$ cat src/rtl/seven_seg_scan_driver.sv
// Scanned multi-digit seven-segment driver: shadow digit registers, per-digit dwell with
// a leading guard cycle, leading-zero blanking, per-digit decimal point and blinking.
module seven_seg_scan_driver #(
    parameter int NUM_DIGITS   = 6,
    parameter int DWELL_CYCLES = 1000,
    parameter int BLINK_FRAMES = 64
) (
    input  logic                    clk_i,
    input  logic                    rst_i,
    input  logic [4*NUM_DIGITS-1:0] digits_i,
    input  logic                    load_i,
    input  logic                    blank_lz_i,
    input  logic [NUM_DIGITS-1:0]   dp_i,
    input  logic [NUM_DIGITS-1:0]   blink_i,
    output logic [6:0]              seven_seg_o,
    output logic                    dp_o,
    output logic [NUM_DIGITS-1:0]   digit_en_o,
    output logic                    frame_o
);

    localparam int DW = $clog2(DWELL_CYCLES);
    localparam int IW = (NUM_DIGITS > 1) ? $clog2(NUM_DIGITS) : 1;
    localparam int FW = (BLINK_FRAMES > 1) ? $clog2(BLINK_FRAMES) : 1;

    localparam logic [DW-1:0] DWELL_LAST = DW'(DWELL_CYCLES - 1);
    localparam logic [IW-1:0] IDX_LAST   = IW'(NUM_DIGITS - 1);
    localparam logic [FW-1:0] FRAME_LAST = FW'(BLINK_FRAMES - 1);

    function automatic logic [6:0] decode(input logic [3:0] bcd);
        case (bcd)
            4'd0:    decode = 7'h3F;
            4'd1:    decode = 7'h06;
            4'd2:    decode = 7'h5B;
            4'd3:    decode = 7'h4F;
            4'd4:    decode = 7'h66;
            4'd5:    decode = 7'h6D;
            4'd6:    decode = 7'h7D;
            4'd7:    decode = 7'h07;
            4'd8:    decode = 7'h7F;
            4'd9:    decode = 7'h6F;
            default: decode = 7'h49;
        endcase
    endfunction

    logic [DW-1:0]           dwell_q, dwell_d;
    logic [IW-1:0]           idx_q, idx_d;
    logic [FW-1:0]           frame_cnt_q, frame_cnt_d;
    logic                    blink_on_q, blink_on_d;

    logic [4*NUM_DIGITS-1:0] digits_q;
    logic [NUM_DIGITS-1:0]   dp_q;
    logic [NUM_DIGITS-1:0]   blink_q;

    logic [3:0]              slot_digit_q;
    logic                    slot_dp_q;
    logic                    slot_blink_q;
    logic                    slot_uz_q;

    logic [6:0]              seg_q, seg_d;
    logic                    dp_out_q, dp_out_d;
    logic [NUM_DIGITS-1:0]   en_q, en_d;
    logic                    frame_q, frame_d;

    logic [NUM_DIGITS-1:0]   upper_zero;
    logic                    zero_acc;
    logic [3:0]              sel_digit;
    logic                    sel_dp;
    logic                    sel_blink;
    logic                    sel_uz;
    logic                    guard;
    logic                    dwell_wrap;
    logic                    frame_wrap;

    // upper_zero[k]: shadow digits k..NUM_DIGITS-1 are all zero; digit 0 is never blanked.
    always_comb begin
        upper_zero = '0;
        zero_acc   = 1'b1;
        for (int k = NUM_DIGITS - 1; k >= 1; k--) begin
            zero_acc      = zero_acc & (digits_q[4*k +: 4] == 4'd0);
            upper_zero[k] = zero_acc;
        end
    end

    always_comb begin
        sel_digit = '0;
        sel_dp    = 1'b0;
        sel_blink = 1'b0;
        sel_uz    = 1'b0;
        for (int k = 0; k < NUM_DIGITS; k++) begin
            if (idx_q == IW'(k)) begin
                sel_digit = digits_q[4*k +: 4];
                sel_dp    = dp_q[k];
                sel_blink = blink_q[k];
                sel_uz    = upper_zero[k];
            end
        end
    end

    always_comb begin
        guard       = (dwell_q == '0);
        dwell_wrap  = (dwell_q == DWELL_LAST);
        frame_wrap  = dwell_wrap && (idx_q == IDX_LAST);

        dwell_d     = dwell_wrap ? '0 : dwell_q + DW'(1);
        idx_d       = idx_q;
        frame_cnt_d = frame_cnt_q;
        blink_on_d  = blink_on_q;
        if (dwell_wrap) begin
            idx_d = (idx_q == IDX_LAST) ? '0 : idx_q + IW'(1);
        end
        if (frame_wrap) begin
            if (frame_cnt_q == FRAME_LAST) begin
                frame_cnt_d = '0;
                blink_on_d  = ~blink_on_q;
            end else begin
                frame_cnt_d = frame_cnt_q + FW'(1);
            end
        end

        // Active cycles show the slot latched at the guard; blanking and blink only mask it.
        seg_d    = decode(slot_digit_q);
        dp_out_d = slot_dp_q;
        if (blank_lz_i && slot_uz_q) begin
            seg_d = '0;
        end
        if (!blink_on_q && slot_blink_q) begin
            seg_d    = '0;
            dp_out_d = 1'b0;
        end
        en_d    = NUM_DIGITS'(1) << idx_q;
        frame_d = 1'b0;
        if (guard) begin
            seg_d    = '0;
            dp_out_d = 1'b0;
            en_d     = '0;
            frame_d  = (idx_q == '0);
        end
    end

    always_ff @(posedge clk_i or posedge rst_i) begin
        if (rst_i) begin
            dwell_q      <= '0;
            idx_q        <= '0;
            frame_cnt_q  <= '0;
            blink_on_q   <= 1'b1;
            digits_q     <= '0;
            dp_q         <= '0;
            blink_q      <= '0;
            slot_digit_q <= '0;
            slot_dp_q    <= 1'b0;
            slot_blink_q <= 1'b0;
            slot_uz_q    <= 1'b0;
            seg_q        <= '0;
            dp_out_q     <= 1'b0;
            en_q         <= '0;
            frame_q      <= 1'b0;
        end else begin
            dwell_q     <= dwell_d;
            idx_q       <= idx_d;
            frame_cnt_q <= frame_cnt_d;
            blink_on_q  <= blink_on_d;
            if (load_i) begin
                digits_q <= digits_i;
                dp_q     <= dp_i;
                blink_q  <= blink_i;
            end
            // Slot latch reads the pre-edge shadow, so a load on the guard cycle shows next slot.
            if (guard) begin
                slot_digit_q <= sel_digit;
                slot_dp_q    <= sel_dp;
                slot_blink_q <= sel_blink;
                slot_uz_q    <= sel_uz;
            end
            seg_q    <= seg_d;
            dp_out_q <= dp_out_d;
            en_q     <= en_d;
            frame_q  <= frame_d;
        end
    end

    assign seven_seg_o = seg_q;
    assign dp_o        = dp_out_q;
    assign digit_en_o  = en_q;
    assign frame_o     = frame_q;

endmodule

$ cat config.mk
export PLATFORM = asap7
export DESIGN_NAME = seven_seg_scan_driver
export DESIGN_NICKNAME = d
export VERILOG_FILES = /design/src/rtl/seven_seg_scan_driver.sv
export SDC_FILE = /design/constraint.sdc
export NUM_CORES = 1
export LEC_CHECK = 0
export BUFFER_PORTS_ARGS = -buffer_cell BUFx2_ASAP7_75t_R
export CAP_MARGIN = 25
export CORE_ASPECT_RATIO = 0.6
export CORE_MARGIN = 1.5
export CORE_UTILIZATION = 58
export CORNER = TC
export DETAILED_ROUTE_END_ITERATION = 8
export PLACE_DENSITY = 0.87
export SLEW_MARGIN = 0
export SYNTH_ARGS = -nofsm -noshare
export SYNTH_HDL_FRONTEND = slang
export SYNTH_SLANG_ARGS = --single-unit
$ cat constraint.sdc
# times in ps, capacitances in fF
create_clock -name clk_i -period 550 [get_ports clk_i]
set_input_delay 137.5 -clock clk_i [delete_from_list [all_inputs] [get_ports clk_i]]
set_output_delay 137.5 -clock clk_i [all_outputs]
set_load 2 [all_outputs]
Word-level counts from Yosys, hierarchy flattened
Memories as Yosys holds them, arrays and structs flattened.
Index checks and enable logic that the tools add are counted.
- flip-flop bits (word level): 78
- latch bits: 0
- bits in writable memories: 0
- ROM bits: 112
- input bits: 40
- output and inout port bits: 15
- word-level logic and storage cells: 77
- memories: 1
- $add $sub $neg: 3
- multiply operators: 0
- div/mod/pow operators: 0
- $lt $le $gt $ge: 0
- eq/ne operators: 7
- shifts and indexed selects: 1
- mux-type cells: 33
- bitwise logic cells: 5
- reductions and logical operators: 12
- memory list (memory ; depth ; width ; rd ports ; clocked after Yosys merged registers in ; write ports ; RTL line ; text):
    (no name shown) ; 16 ; 7 ; 1 ; 0 ; 0 ; 30 ; case (bcd)
- operators with widths (kind ; count):
    2-to-1 mux 4 bit ; 6
    2-to-1 mux 7 bit ; 3
    logical NOT 4 bit ; 5
    2-to-1 mux 1 bit ; 20
    2-to-1 mux 6 bit ; 2
    adder 10 x 1 -> 10 bit (second input constant) ; 1
    == test 10 bit (second input constant) ; 1
    logical NOT 10 bit ; 1
    2-to-1 mux 10 bit ; 1
    adder 6 x 1 -> 6 bit (second input constant) ; 1
    == test 3 x 2 -> 1 bit (second input constant) ; 2
    == test 3 bit (second input constant) ; 2
    == test 6 bit (second input constant) ; 1
    << shifter 1 x 3 -> 6 bit (first input constant) ; 1
    bitwise AND 1 bit ; 4
    adder 3 x 1 -> 3 bit (second input constant) ; 1
    == test 3 x 1 -> 1 bit (second input constant) ; 1
    logical AND 1 bit ; 3
    logical NOT 3 bit ; 1
    2-to-1 mux 3 bit ; 1
    AND reduction 2 bit ; 1
    logical NOT 1 bit ; 1
    NOT 1 bit ; 1

Longest topological paths before layout
Gate-level depths: netlist of run 1.
- word-level depth: 10
- mapped depth: 7
- gate-level depth less buffers: 5

Worst setup path before layout of run 1
OpenSTA, ideal clock, no wires.
- kind: register to register
- start point: reg dwell_q[0]
- end point: reg blink_on_q
- library setup time: 18.9 ps
- arrival: 305.0 ps
- required time: 531.1 ps
- setup slack: 226.1 ps
- stages on the path, launching flop included: 6
- buffers on the path: 0
- period minus slack after synthesis: 323.9 ps
- path through: DFFASRHQNx1 -> OR3x1 -> OR5x1 -> OR4x1 -> OR5x1 -> XOR2x2
- cells in the longest elaborated chain, start to end: 3
- RTL lines (element ; RTL line ; text):
    start: declaration ; 45 ; logic [DW-1:0] dwell_q, dwell_d;
    start signal: assignment ; 158 ; dwell_q <= dwell_d;
    == test 10 bit ; 101 ; dwell_wrap = (dwell_q == DWELL_LAST);
    logical AND 1 bit ; 102 ; frame_wrap = dwell_wrap && (idx_q == IDX_LAST);
    AND reduction 2 bit (no source line) ; -- ;
    end signal: assignment ; 161 ; blink_on_q <= blink_on_d;
    end: declaration ; 48 ; logic blink_on_q, blink_on_d;
No other way between the ends.
A chain may end at the register's enable or synchronous reset.

Worst setup path in the final report of run 1
Ends and elaborated chain as after synthesis.

==> results of run 1 <==
-- path summary, 6_finish.rpt --
path | startpoint | to | slack (ps) | cells after the start
hold / removal | slot_blink_q | slot_blink_q | 59 | 1
setup / recovery | dwell_q[0] | blink_on_q | 174 | 5
setup reg to reg | dwell_q[0] | blink_on_q | 174 | 5
hold reg to reg | slot_blink_q | slot_blink_q | 59 | 1
max in group asynchronous | rst_i | digits_q[9] | 331 | 3
min in group asynchronous | rst_i | dwell_q[7] | 115 | 2
-- through the flow --
| stage | utilization, % | cells | setup slack [ps] | area, um2 |
|---|---|---|---|---|
| floorplan | - | 429 | 114 | 58.3 |
| global placement | 68.7 | 520 | 185 | 62.8 |
| detailed placement | 68.7 | 520 | 179 | 62.8 |
| CTS | 70.6 | 535 | 177 | 64.5 |
| global route | 70.6 | 535 | 166 | 64.5 |
| finish | 70.6 | 535 | 174 | 64.5 |
-- cell usage in the layout, fill, tap and decap left out --
cell / synthesis / layout
OR4x1_ASAP7_75t_R: 8 / 8
XNOR2x2_ASAP7_75t_R: 2 / 2
OAI22x1_ASAP7_75t_R: 3 / 3
NAND3x1_ASAP7_75t_R: 1 / 1
BUFx10_ASAP7_75t_R: 0 / 2
INVx3_ASAP7_75t_R: 0 / 1
BUFx4_ASAP7_75t_R: 0 / 9
BUFx2_ASAP7_75t_R: 19 / 55
AOI221x1_ASAP7_75t_R: 1 / 1
NAND2x1_ASAP7_75t_R: 51 / 51
OA22x2_ASAP7_75t_R: 3 / 3
AOI21x1_ASAP7_75t_R: 4 / 4
OA21x2_ASAP7_75t_R: 48 / 48
OR5x1_ASAP7_75t_R: 2 / 2
AO21x1_ASAP7_75t_R: 12 / 12
AND3x1_ASAP7_75t_R: 10 / 10
AND5x1_ASAP7_75t_R: 2 / 2
OAI21x1_ASAP7_75t_R: 3 / 3
XOR2x2_ASAP7_75t_R: 9 / 9
AO221x1_ASAP7_75t_R: 1 / 1
AND2x2_ASAP7_75t_R: 10 / 10
AND4x1_ASAP7_75t_R: 9 / 9
INVx4_ASAP7_75t_R: 0 / 1
AOI211x1_ASAP7_75t_R: 1 / 1
AO22x1_ASAP7_75t_R: 1 / 1
OR2x2_ASAP7_75t_R: 4 / 4
OA222x2_ASAP7_75t_R: 1 / 1
NOR2x1_ASAP7_75t_R: 8 / 8
TIEHIx1_ASAP7_75t_R: 1 / 78
INVx2_ASAP7_75t_R: 1 / 3
DFFASRHQNx1_ASAP7_75t_R: 78 / 78
INVx1_ASAP7_75t_R: 32 / 30
OR3x1_ASAP7_75t_R: 18 / 18
OA211x2_ASAP7_75t_R: 9 / 9
BUFx6f_ASAP7_75t_R: 0 / 2
BUFx8_ASAP7_75t_R: 0 / 1
-- routing by layer --
metal  GRT usage, %  wire length (um)  vias up
M1                -                 -     1363
M2             18.6               377     2010
M3             14.2               464      298
M4             3.75               155       37
M5             2.26                27        0
M6                0                 0        0
M7                0                 0        -
-- state kept, by name (all words and copies together) (netlist names) --
| register | flops |
|---|---|
| blink_q | 6 |
| dwell_q | 10 |
| slot_uz_q | 1 |
| blink_on_q | 1 |
| frame_cnt_q | 6 |
| frame_o | 1 |
| seven_seg_o | 7 |
| digit_en_o | 6 |
| slot_dp_q | 1 |
| slot_digit_q | 4 |
| dp_o | 1 |
| dp_q | 6 |
| idx_q | 3 |
| slot_blink_q | 1 |
| digits_q | 24 |
-- cell families (layout without fill, tap and decap cells) --
group                  count (synthesis)  in the layout  share of synthesized area, %
other                                  1             78                        0.0796
buffers and inverters                 52            104                          5.18
XOR/XNOR                              11             11                          3.21
AO/OA/AOI/OAI                         87             87                          17.3
AND/OR/NAND/NOR                      123            123                          20.4
flip-flops                            78             78                          53.8
-- worst reg2reg max path, stage delays in order, from the launching register on --
cell,delay [ps]
DFFASRHQNx1_ASAP7_75t_R,83
OR3x1_ASAP7_75t_R,47
OR5x1_ASAP7_75t_R,82
OR4x1_ASAP7_75t_R,62
OR5x1_ASAP7_75t_R,53
XOR2x2_ASAP7_75t_R,35
-- power by group through the flow --
| stage | clock, mW | sequential [mW] | combinational [mW] |
|---|---|---|---|
| 2_1_floorplan | 0 | 0.141 | 0.0289 |
| 3_3_place_gp | 0 | 0.143 | 0.0353 |
| 3_5_place_dp | 0 | 0.144 | 0.0358 |
| 4_1_cts | 0.111 | 0.140 | 0.0359 |
| 5_1_grt | 0.115 | 0.140 | 0.0382 |
| 6_report | 0.109 | 0.140 | 0.0361 |
-- area by class of cell --
type,instances,share of cell area (%)
Sequential cell,78,45.9
Tap cell,54,2.44
Inverter,33,2.31
Tie cell,78,5.29
Clock buffer,13,2.44
Timing Repair Buffer,56,6.56
Clock inverter,2,0.249
Multi-Input combinational cell,221,34.9
==> flow_results.xml, run 1 <==
<?xml version="1.0" encoding="UTF-8"?>
<metrics>
  <group name="drt">
    <metric name="post_drt_wl_per_cell" unit="um">1.92</metric>
    <metric name="route.detailed.vias_per_inst" unit="">6.93</metric>
    <metric name="final_antenna_net_count" unit="">0</metric>
    <metric name="drt_pass1_iterations" unit="">2</metric>
    <metric name="drt-initial-drc-count" unit="">97</metric>
    <metric name="drt_wl_total" unit="um">1030</metric>
    <metric name="via_count" unit="">3708</metric>
    <metric name="post-route-drc-count" unit="">0</metric>
  </group>
  <group name="floorplan">
    <metric name="top_level_ports" unit="">55</metric>
    <metric name="core" unit="um2">91.3</metric>
    <metric name="floorplan.die_area" unit="um2">164</metric>
    <metric name="core.rowCount" unit="">27</metric>
    <metric name="chipHeight" unit="um">10.5</metric>
    <metric name="dieWidth" unit="um">15.6</metric>
    <metric name="effective_utilization_at_floorplan" unit="%">60.2</metric>
  </group>
  <group name="logic_synthesis">
    <metric name="ys_dominant_reg_cell" unit="">DFFASRHQNx1_ASAP7_75t_R</metric>
    <metric name="syn_avg_cell_area" unit="um2">0.156</metric>
    <metric name="synthTopCellsByCount" unit="">DFFASRHQNx1_ASAP7_75t_R, NAND2x1_ASAP7_75t_R, OA21x2_ASAP7_75t_R, INVx1_ASAP7_75t_R, BUFx2_ASAP7_75t_R</metric>
    <metric name="synth.cell_area" unit="um2">54.9</metric>
    <metric name="syn_inst" unit="">352</metric>
    <metric name="yosys_warnings" unit="">1</metric>
    <metric name="async_flop_share" unit="%">100</metric>
    <metric name="synth_seq_cells" unit="">78</metric>
    <metric name="yosysMostFrequentCell" unit="">DFFASRHQNx1_ASAP7_75t_R</metric>
    <metric name="synth_area_leaders" unit="">DFFASRHQNx1_ASAP7_75t_R, OA21x2_ASAP7_75t_R, NAND2x1_ASAP7_75t_R</metric>
    <metric name="yosysUniqueCellTypes" unit="">30</metric>
    <metric name="synth_seq_area_share" unit="%">53.8</metric>
    <metric name="yosysTopAreaCellShare" unit="%">53.8</metric>
    <metric name="post-synth-top-area-cell" unit="">DFFASRHQNx1_ASAP7_75t_R</metric>
  </group>
  <group name="timing">
    <metric name="setup_repair_after_global_routing_missed_its_margin" unit="">false</metric>
    <metric name="min_period_over_period" unit="%">68.4</metric>
    <metric name="timing.final.crit_period" unit="ps">376</metric>
    <metric name="maximum_clock_frequency" unit="MHz">2660</metric>
    <metric name="timing.slew.headroom" unit="%">34.9</metric>
    <metric name="fin_tns_setup" unit="ps">0</metric>
    <metric name="final-max-slew-violation-count" unit="">0</metric>
    <metric name="timing.final.hold_violations" unit="">0</metric>
    <metric name="finalHoldWorstSlack" unit="ps">58.7</metric>
    <metric name="worst_pin_slew" unit="ps">208</metric>
    <metric name="clock_skew" unit="ps">4.77</metric>
    <metric name="setup_violations" unit="">0</metric>
  </group>
  <group name="finish">
    <metric name="fillers" unit="">461</metric>
    <metric name="nNetsFinal" unit="">517</metric>
    <metric name="regArea" unit="um2">29.6</metric>
    <metric name="fraction_of_layout_instances_using_a_drive_strength_above_1" unit="%">33.3</metric>
    <metric name="antennaDiodeCount" unit="">0</metric>
    <metric name="area.growth.synth_to_final" unit="%">17.4</metric>
    <metric name="multi_input_area" unit="um2">22.5</metric>
  </group>
  <group name="grt">
    <metric name="gr-usage-all-layers" unit="%">7.88</metric>
    <metric name="pin_count_of_the_biggest_net_entering_global_routing" unit="">46</metric>
    <metric name="grt_pass1_vias" unit="">3314</metric>
    <metric name="grt_overflow_total" unit="">0</metric>
    <metric name="first_pass_grt_wire_length" unit="um">1660</metric>
  </group>
  <group name="worst_setup_path">
    <metric name="timing.critical_path.slowest_stage_cell" unit="">DFFASRHQNx1_ASAP7_75t_R</metric>
    <metric name="critical_path_arrival" unit="ps">424</metric>
    <metric name="worstPathBufferInverterCount" unit="">0</metric>
    <metric name="endpoint_kind" unit="">register</metric>
    <metric name="path_cells" unit="">OR3x1, OR5x1, OR4x1, OR5x1, XOR2x2</metric>
    <metric name="timing.critical_path.required" unit="ps">598</metric>
    <metric name="crit_path_largest_cell_delay" unit="ps">83</metric>
    <metric name="timing.critical_path.from_type" unit="">register</metric>
    <metric name="maximum_fanout_count_along_the_critical_path" unit="">12</metric>
    <metric name="critPathKind" unit="">reg -&gt; reg</metric>
    <metric name="crit_path_frequent_cell" unit="">OR5x1_ASAP7_75t_R</metric>
    <metric name="timing.critical_path.max_delay_family" unit="">simple AND/OR/NAND/NOR gates</metric>
  </group>
  <group name="pwr">
    <metric name="sw_frac_of_total" unit="%">28.9</metric>
    <metric name="cellLeakagePower" unit="nW">44.3</metric>
    <metric name="total_power" unit="uW">285</metric>
    <metric name="power-per-cell-area" unit="nW/um2">4430</metric>
    <metric name="seqPwrFrac" unit="%">49.0</metric>
    <metric name="net-switching-power" unit="uW">82.5</metric>
    <metric name="power.combinational.fraction" unit="%">12.6</metric>
    <metric name="cellInternalPower" unit="uW">203</metric>
    <metric name="power.ir.vdd_worst" unit="V">0.00127</metric>
    <metric name="power.share.clock" unit="%">38.3</metric>
  </group>
  <group name="clock_tree">
    <metric name="clkLatencyLatePin" unit="ps">64</metric>
    <metric name="cts_max_path_buffers" unit="">2</metric>
    <metric name="post_cts.repair.setup_buffers" unit="">0</metric>
    <metric name="gates_resized_cts_repair" unit="">0</metric>
    <metric name="cts.clk_slew.worst_paths" unit="ps">24</metric>
    <metric name="cts_max_level" unit="">3</metric>
    <metric name="cts-root-buf" unit="">BUFx4_ASAP7_75t_R</metric>
    <metric name="cts-hold-fix-buffers" unit="">0</metric>
    <metric name="clock-sinks" unit="">78</metric>
    <metric name="tritoncts" unit="">built</metric>
    <metric name="cts_made_buffers" unit="">9</metric>
  </group>
  <group name="placement">
    <metric name="place.gp.congestion" unit="">0.587</metric>
    <metric name="place_hpwl" unit="um">791</metric>
    <metric name="io_buffer_count" unit="">54</metric>
  </group>
  <group name="flow_run">
    <metric name="max_cap_violations" unit="">0</metric>
  </group>
  <group name="status">
    <metric name="status" unit="">complete, no violations</metric>
  </group>
  <group name="worst_hold_path">
    <metric name="min_path_type" unit="">reg -&gt; reg</metric>
  </group>
</metrics>
No activity file was read; power rests on OpenSTA's default activity.
==> inputs of run 2 (changes only) <==
--- a/config.mk
+++ b/config.mk
@@ -9,10 +9,10 @@
 export CAP_MARGIN = 25
 export CORE_ASPECT_RATIO = 0.6
 export CORE_MARGIN = 1.5
-export CORE_UTILIZATION = 58
+export CORE_UTILIZATION = 53
 export CORNER = TC
 export DETAILED_ROUTE_END_ITERATION = 8
-export PLACE_DENSITY = 0.87
+export PLACE_DENSITY = 0.84
 export SLEW_MARGIN = 0
 export SYNTH_ARGS = -nofsm -noshare
 export SYNTH_HDL_FRONTEND = slang
==> constraint.sdc (replaced) <==
# times in ps, capacitances in fF
create_clock -name clk_i -period 338 [get_ports clk_i]
set_input_delay 84.5 -clock clk_i [delete_from_list [all_inputs] [get_ports clk_i]]
set_output_delay 84.5 -clock clk_i [all_outputs]
set_load 2 [all_outputs]
==> run 2 against run 1 <==
  * Sequential share of layout area down 0.82 points
  * First-iteration DRC count down 25%
  * Routed wire length up 3.8%
  * Count of clock-buffer cells in the layout up 1
  * Maximum frequency up 14%
  * Final cell count up 2.6%
  * Design area up 1.8%
  * Flip-flop and latch count unchanged
  * Combinational power up 63%
  * Power up 62%
  * Worst setup slack worse by 170 ps
  * Die area up 7.1%
  * Critical path type unchanged
  * Critical endpoint unchanged
  * Highest routed layer unchanged
==> flow_results.xml, run 2 (synthesized netlist as in run 1, its figures left out) <==
<?xml version="1.0" encoding="UTF-8"?>
<metrics>
  <group name="status">
    <metric name="status" unit="">complete, no violations</metric>
  </group>
  <group name="worst_setup_path">
    <metric name="timing.critical_path.max_delay_family" unit="">simple AND/OR/NAND/NOR gates</metric>
    <metric name="timing.critical_path.slowest_stage_cell" unit="">DFFASRHQNx1_ASAP7_75t_R</metric>
    <metric name="timing.critical_path.required" unit="ps">384</metric>
    <metric name="timing.critical_path.from_type" unit="">register</metric>
    <metric name="crit_path_frequent_cell" unit="">OR5x1_ASAP7_75t_R</metric>
    <metric name="crit_path_largest_cell_delay" unit="ps">70</metric>
    <metric name="maximum_fanout_count_along_the_critical_path" unit="">4</metric>
    <metric name="critPathKind" unit="">reg -&gt; reg</metric>
    <metric name="critical_path_arrival" unit="ps">377</metric>
    <metric name="endpoint_kind" unit="">register</metric>
    <metric name="worstPathBufferInverterCount" unit="">0</metric>
    <metric name="path_cells" unit="">OR3x1, OR5x1, OR4x1, OR5x1, XOR2x2</metric>
  </group>
  <group name="worst_hold_path">
    <metric name="min_path_type" unit="">in -&gt; reg</metric>
  </group>
  <group name="pwr">
    <metric name="cellLeakagePower" unit="nW">46.9</metric>
    <metric name="net-switching-power" unit="uW">128</metric>
    <metric name="power.ir.vdd_worst" unit="V">0.00206</metric>
    <metric name="power.share.clock" unit="%">38.1</metric>
    <metric name="cellInternalPower" unit="uW">335</metric>
    <metric name="sw_frac_of_total" unit="%">27.7</metric>
    <metric name="power.combinational.fraction" unit="%">12.7</metric>
    <metric name="seqPwrFrac" unit="%">49.2</metric>
    <metric name="power-per-cell-area" unit="nW/um2">7060</metric>
  </group>
  <group name="timing">
    <metric name="setup_violations" unit="">0</metric>
    <metric name="min_period_over_period" unit="%">97.7</metric>
    <metric name="clock_skew" unit="ps">3.89</metric>
    <metric name="timing.slew.headroom" unit="%">58.4</metric>
    <metric name="fin_tns_setup" unit="ps">0</metric>
    <metric name="worst_pin_slew" unit="ps">133</metric>
    <metric name="final-max-slew-violation-count" unit="">0</metric>
    <metric name="timing.final.crit_period" unit="ps">330</metric>
    <metric name="maximum_clock_frequency" unit="MHz">3030</metric>
    <metric name="setup_repair_after_global_routing_missed_its_margin" unit="">false</metric>
    <metric name="timing.final.hold_violations" unit="">0</metric>
  </group>
  <group name="placement">
    <metric name="placed_cells_incl_taps" unit="">535</metric>
    <metric name="place_hpwl" unit="um">833</metric>
    <metric name="io_buffer_count" unit="">54</metric>
    <metric name="place.gp.congestion" unit="">0.567</metric>
  </group>
  <group name="finish">
    <metric name="nNetsFinal" unit="">530</metric>
    <metric name="registers.top_by_ff_count" unit="">digits_q</metric>
    <metric name="area.growth.synth_to_final" unit="%">19.5</metric>
    <metric name="largest_register_ff_count" unit="">24</metric>
    <metric name="fraction_of_layout_instances_using_a_drive_strength_above_1" unit="%">34.9</metric>
    <metric name="layoutNonFillerInstCount" unit="">549</metric>
    <metric name="antennaDiodeCount" unit="">0</metric>
    <metric name="mostFrequentLayoutCells" unit="">DFFASRHQNx1_ASAP7_75t_R, TIEHIx1_ASAP7_75t_R, BUFx2_ASAP7_75t_R</metric>
  </group>
  <group name="grt">
    <metric name="first_pass_grt_wire_length" unit="um">1740</metric>
    <metric name="pin_count_of_the_biggest_net_entering_global_routing" unit="">73</metric>
    <metric name="gr-usage-all-layers" unit="%">7.61</metric>
    <metric name="grt_pass1_vias" unit="">3459</metric>
    <metric name="grt_overflow_total" unit="">0</metric>
  </group>
  <group name="clock_tree">
    <metric name="cts_max_path_buffers" unit="">2</metric>
    <metric name="tritoncts" unit="">built</metric>
    <metric name="gates_resized_cts_repair" unit="">0</metric>
    <metric name="post_cts.repair.setup_buffers" unit="">0</metric>
    <metric name="clock-sinks" unit="">78</metric>
    <metric name="cts.clk_slew.worst_paths" unit="ps">22</metric>
    <metric name="cts_max_level" unit="">3</metric>
    <metric name="clkLatencyLatePin" unit="ps">64</metric>
    <metric name="cts_made_buffers" unit="">9</metric>
    <metric name="cts-root-buf" unit="">BUFx4_ASAP7_75t_R</metric>
    <metric name="cts-hold-fix-buffers" unit="">0</metric>
  </group>
  <group name="drt">
    <metric name="post_drt_wl_per_cell" unit="um">1.94</metric>
    <metric name="drt_pass1_iterations" unit="">3</metric>
    <metric name="post-route-drc-count" unit="">0</metric>
    <metric name="drt-initial-drc-count" unit="">73</metric>
    <metric name="route.detailed.vias_per_inst" unit="">6.83</metric>
    <metric name="final_antenna_net_count" unit="">0</metric>
    <metric name="via_count" unit="">3752</metric>
    <metric name="drt_wl_total" unit="um">1060</metric>
  </group>
  <group name="floorplan">
    <metric name="chipHeight" unit="um">10.9</metric>
    <metric name="top_level_ports" unit="">55</metric>
    <metric name="core.rowCount" unit="">28</metric>
    <metric name="core" unit="um2">99.2</metric>
    <metric name="floorplan.die_area" unit="um2">176</metric>
    <metric name="dieWidth" unit="um">16.1</metric>
    <metric name="effective_utilization_at_floorplan" unit="%">55.4</metric>
  </group>
  <group name="flow_run">
    <metric name="max_cap_violations" unit="">0</metric>
  </group>
</metrics>
==> run 2: final timing paths <==
path	start	end	slack, ps	cells past startpoint
worst min register to register	slot_dp_q	dp_o	59	1
worst max register to register	dwell_q[7]	blink_on_q	8	5
worst min-delay path	blink_i[1]	blink_q[1]	41	2
worst max-delay path	dwell_q[7]	blink_on_q	8	5
min in group asynchronous	rst_i	blink_q[0]	45	2
max in group asynchronous	rst_i	seven_seg_o[6]	199	3
==> run 2: layer usage <==
metal | vias up | wire length [um] | global-route usage (%)
M1 | 1388 | - | -
M2 | 2033 | 395 | 18.1
M3 | 291 | 490 | 13.7
M4 | 40 | 144 | 3.37
M5 | 0 | 34 | 2.36
M6 | 0 | 0 | 0
M7 | - | 0 | 0
==> run 2: layout make-up <==
| type | instances | area [um2] |
|---|---|---|
| well taps | 56 | 1.63 |
| repair buffers | 69 | 5.37 |
| inverters | 33 | 1.49 |
| flip-flops and latches | 78 | 29.6 |
| tie cells | 78 | 3.41 |
| multi-input cells | 221 | 22.5 |
| clock buffers | 14 | 1.72 |
| fillers | 491 | 33.5 |
==> run 2: power groups by stage <==
stage	logic [mW]	registers, mW	clock network, mW
CTS	0.0588	0.228	0.179
floorplan	0.0470	0.230	0
global route	0.0627	0.229	0.187
global placement	0.0575	0.233	0
finish	0.0590	0.228	0.177
detailed placement	0.0586	0.234	0
==> run 2: through the flow <==
stage / utilization [%] / setup slack, ps / total power, mW / instance area [um2] / hold WS, ps
floorplan: - / 14.1 / 0.277 / 58.3 / 56.2
global placement: 64.5 / 22.9 / 0.291 / 63.9 / 58.9
detailed placement: 64.5 / 16.2 / 0.292 / 63.9 / 58.7
CTS: 66.2 / 9.92 / 0.466 / 65.7 / 39.6
global route: 66.2 / 3.25 / 0.478 / 65.7 / 35.7
finish: 66.2 / 7.88 / 0.464 / 65.7 / 41.1
==> inputs of run 3 (changes only) <==
--- a/config.mk
+++ b/config.mk
@@ -13,6 +13,7 @@
 export CORNER = TC
 export DETAILED_ROUTE_END_ITERATION = 8
 export PLACE_DENSITY = 0.84
+export RECOVER_POWER = 100
 export SLEW_MARGIN = 0
 export SYNTH_ARGS = -nofsm -noshare
 export SYNTH_HDL_FRONTEND = slang
==> run 3 against run 2 <==
  * Clock skew rose by 0.28 ps
  * Final cell count is the same
  * Highest routed layer unchanged
  * Maximum frequency is 0.17% higher
  * Register-to-register slack barely moved
  * Flip-flop and latch count did not move
  * Clock power hardly changed
  * Combinational power about the same
  * Count of clock-buffer cells in the layout unchanged
  * Worst setup slack better by 0.55 ps
  * Largest cell class unchanged
==> flow_results.xml, run 3 (synthesized netlist as in run 1, its figures left out) <==
<?xml version="1.0" encoding="UTF-8"?>
<metrics>
  <group name="clock_tree">
    <metric name="gates_resized_cts_repair" unit="">0</metric>
    <metric name="post_cts.repair.setup_buffers" unit="">0</metric>
    <metric name="cts-hold-fix-buffers" unit="">0</metric>
    <metric name="clkLatencyLatePin" unit="ps">64</metric>
    <metric name="clock-sinks" unit="">78</metric>
    <metric name="cts_max_path_buffers" unit="">2</metric>
    <metric name="cts.clk_slew.worst_paths" unit="ps">22</metric>
    <metric name="tritoncts" unit="">built</metric>
    <metric name="cts-root-buf" unit="">BUFx4_ASAP7_75t_R</metric>
    <metric name="cts_max_level" unit="">3</metric>
    <metric name="cts_made_buffers" unit="">9</metric>
  </group>
  <group name="status">
    <metric name="status" unit="">complete, no violations</metric>
  </group>
  <group name="worst_setup_path">
    <metric name="timing.critical_path.slowest_stage_cell" unit="">DFFASRHQNx1_ASAP7_75t_R</metric>
    <metric name="reg2reg_setup_slack" unit="ps">8</metric>
    <metric name="worstReg2RegEnd" unit="">blink_on_q</metric>
    <metric name="maximum_fanout_count_along_the_critical_path" unit="">4</metric>
    <metric name="timing.critical_path.depth" unit="">5</metric>
    <metric name="crit_path_largest_cell_delay" unit="ps">70</metric>
    <metric name="endpoint_kind" unit="">register</metric>
    <metric name="critical_path_arrival" unit="ps">376</metric>
    <metric name="path_cells" unit="">OR3x1, OR5x1, OR4x1, OR5x1, XOR2x2</metric>
    <metric name="timing.critical_path.from_type" unit="">register</metric>
    <metric name="crit_path_frequent_cell" unit="">OR5x1_ASAP7_75t_R</metric>
    <metric name="reg2reg_depth" unit="">5</metric>
    <metric name="timing.critical_path.required" unit="ps">384</metric>
    <metric name="timing.critical_path.max_delay_family" unit="">simple AND/OR/NAND/NOR gates</metric>
    <metric name="critPathKind" unit="">reg -&gt; reg</metric>
    <metric name="worstPathBufferInverterCount" unit="">0</metric>
    <metric name="regToRegStartpoint" unit="">dwell_q[7]</metric>
  </group>
  <group name="drt">
    <metric name="drt_wl_total" unit="um">1070</metric>
    <metric name="route.detailed.vias_per_inst" unit="">6.86</metric>
    <metric name="drt_pass1_iterations" unit="">3</metric>
    <metric name="post_drt_wl_per_cell" unit="um">1.94</metric>
    <metric name="post-route-drc-count" unit="">0</metric>
    <metric name="final_antenna_net_count" unit="">0</metric>
    <metric name="wl_m2" unit="um">396</metric>
    <metric name="m4WireLength" unit="um">144</metric>
    <metric name="m3_length" unit="um">493</metric>
    <metric name="via_count" unit="">3768</metric>
    <metric name="drt-initial-drc-count" unit="">73</metric>
  </group>
  <group name="floorplan">
    <metric name="floorplan.die_area" unit="um2">176</metric>
    <metric name="dieWidth" unit="um">16.1</metric>
    <metric name="core.rowCount" unit="">28</metric>
    <metric name="chipHeight" unit="um">10.9</metric>
    <metric name="core" unit="um2">99.2</metric>
    <metric name="top_level_ports" unit="">55</metric>
    <metric name="effective_utilization_at_floorplan" unit="%">55.4</metric>
  </group>
  <group name="placement">
    <metric name="io_buffer_count" unit="">54</metric>
    <metric name="place.gp.congestion" unit="">0.567</metric>
    <metric name="placed_cells_incl_taps" unit="">535</metric>
    <metric name="place_hpwl" unit="um">833</metric>
  </group>
  <group name="pwr">
    <metric name="power.ir.vdd_worst" unit="V">0.00203</metric>
    <metric name="cellLeakagePower" unit="nW">46.2</metric>
    <metric name="power-per-cell-area" unit="nW/um2">7080</metric>
  </group>
  <group name="finish">
    <metric name="regArea" unit="um2">29.6</metric>
    <metric name="mostFrequentLayoutCells" unit="">DFFASRHQNx1_ASAP7_75t_R, TIEHIx1_ASAP7_75t_R, BUFx2_ASAP7_75t_R</metric>
    <metric name="area.growth.synth_to_final" unit="%">19.1</metric>
    <metric name="antennaDiodeCount" unit="">0</metric>
    <metric name="layoutNonFillerInstCount" unit="">549</metric>
    <metric name="multi_input_area" unit="um2">22.5</metric>
    <metric name="registers.top_by_ff_count" unit="">digits_q</metric>
    <metric name="fraction_of_layout_instances_using_a_drive_strength_above_1" unit="%">34.7</metric>
    <metric name="fillers" unit="">498</metric>
    <metric name="nNetsFinal" unit="">530</metric>
    <metric name="largest_register_ff_count" unit="">24</metric>
  </group>
  <group name="timing">
    <metric name="setup_repair_after_global_routing_missed_its_margin" unit="">false</metric>
    <metric name="timing.final.crit_period" unit="ps">330</metric>
    <metric name="final-max-slew-violation-count" unit="">0</metric>
    <metric name="fin_tns_setup" unit="ps">0</metric>
    <metric name="min_period_over_period" unit="%">97.5</metric>
    <metric name="clock_skew" unit="ps">4.18</metric>
    <metric name="setup_violations" unit="">0</metric>
    <metric name="timing.final.hold_violations" unit="">0</metric>
    <metric name="timing.slew.headroom" unit="%">5.41</metric>
    <metric name="maximum_clock_frequency" unit="MHz">3030</metric>
    <metric name="finalHoldWorstSlack" unit="ps">41.4</metric>
    <metric name="worst_pin_slew" unit="ps">303</metric>
  </group>
  <group name="flow_run">
    <metric name="max_cap_violations" unit="">0</metric>
  </group>
  <group name="worst_hold_path">
    <metric name="whs_path_cells" unit="">2</metric>
    <metric name="min_path_type" unit="">in -&gt; reg</metric>
    <metric name="hold_path_startpoint" unit="">blink_i[1]</metric>
    <metric name="worst_hold_path.endpoint" unit="">blink_q[1]</metric>
  </group>
  <group name="grt">
    <metric name="grt_overflow_total" unit="">0</metric>
    <metric name="pin_count_of_the_biggest_net_entering_global_routing" unit="">73</metric>
    <metric name="first_pass_grt_wire_length" unit="um">1740</metric>
    <metric name="grt_pass1_vias" unit="">3459</metric>
    <metric name="gr-usage-all-layers" unit="%">7.61</metric>
  </group>
</metrics>
-- run 3: changes by cell type in the layout (fill, tap and decap cells not counted) --
cell and change:
INVx2_ASAP7_75t_R -1, BUFx6f_ASAP7_75t_R -2, BUFx2_ASAP7_75t_R +8, BUFx3_ASAP7_75t_R -6
INVx1_ASAP7_75t_R +1
-- run 3: worst max path at each step --
| stage | slack (ps) | start | to |
|---|---|---|---|
| after floorplan | 14 | dwell_q[0] | blink_on_q |
| after detailed placement | 16 | dwell_q[7] | blink_on_q |
| after global placement | 23 | dwell_q[7] | blink_on_q |
| after global routing | 4 | dwell_q[7] | blink_on_q |
| after CTS | 10 | dwell_q[7] | blink_on_q |
| final | 8 | dwell_q[7] | blink_on_q |
-- run 3: metal layers --
layer  share of wire [%]  track usage [%]  up-vias
M7                     0                0        -
M1                     -                -     1388
M5                   3.1             2.36        0
M3                    46             13.7      297
M4                    13             3.37       38
M2                    37             18.1     2045
M6                     0                0        0
-- run 3: stage by stage --
step / utilization, % / instance area, um2 / total power, mW / setup WS, ps
3_3_place_gp: 64.5 / 63.9 / 0.291 / 22.9
6_report: 65.9 / 65.4 / 0.463 / 8.43
5_1_grt: 65.9 / 65.4 / 0.478 / 3.97
4_1_cts: 66.2 / 65.7 / 0.466 / 9.92
3_5_place_dp: 64.5 / 63.9 / 0.292 / 16.2
2_1_floorplan: - / 58.3 / 0.277 / 14.1
-- run 3: area by class of cell --
type	instances	area share, %
multi-input combinational	221	34.4
inverter	33	2.25
clock buffer	14	2.63
sequential	78	45.2
tap	56	2.50
tie	78	5.22
timing repair buffer	69	7.84
-- run 3: where the power goes --
group / internal [mW] / leakage [nW] / switching, mW / total (mW)
logic: 0.0292 / 30.7 / 0.0296 / 0.0588
clock network: 0.0925 / 2.17 / 0.0842 / 0.177
registers: 0.214 / 13.3 / 0.0143 / 0.228
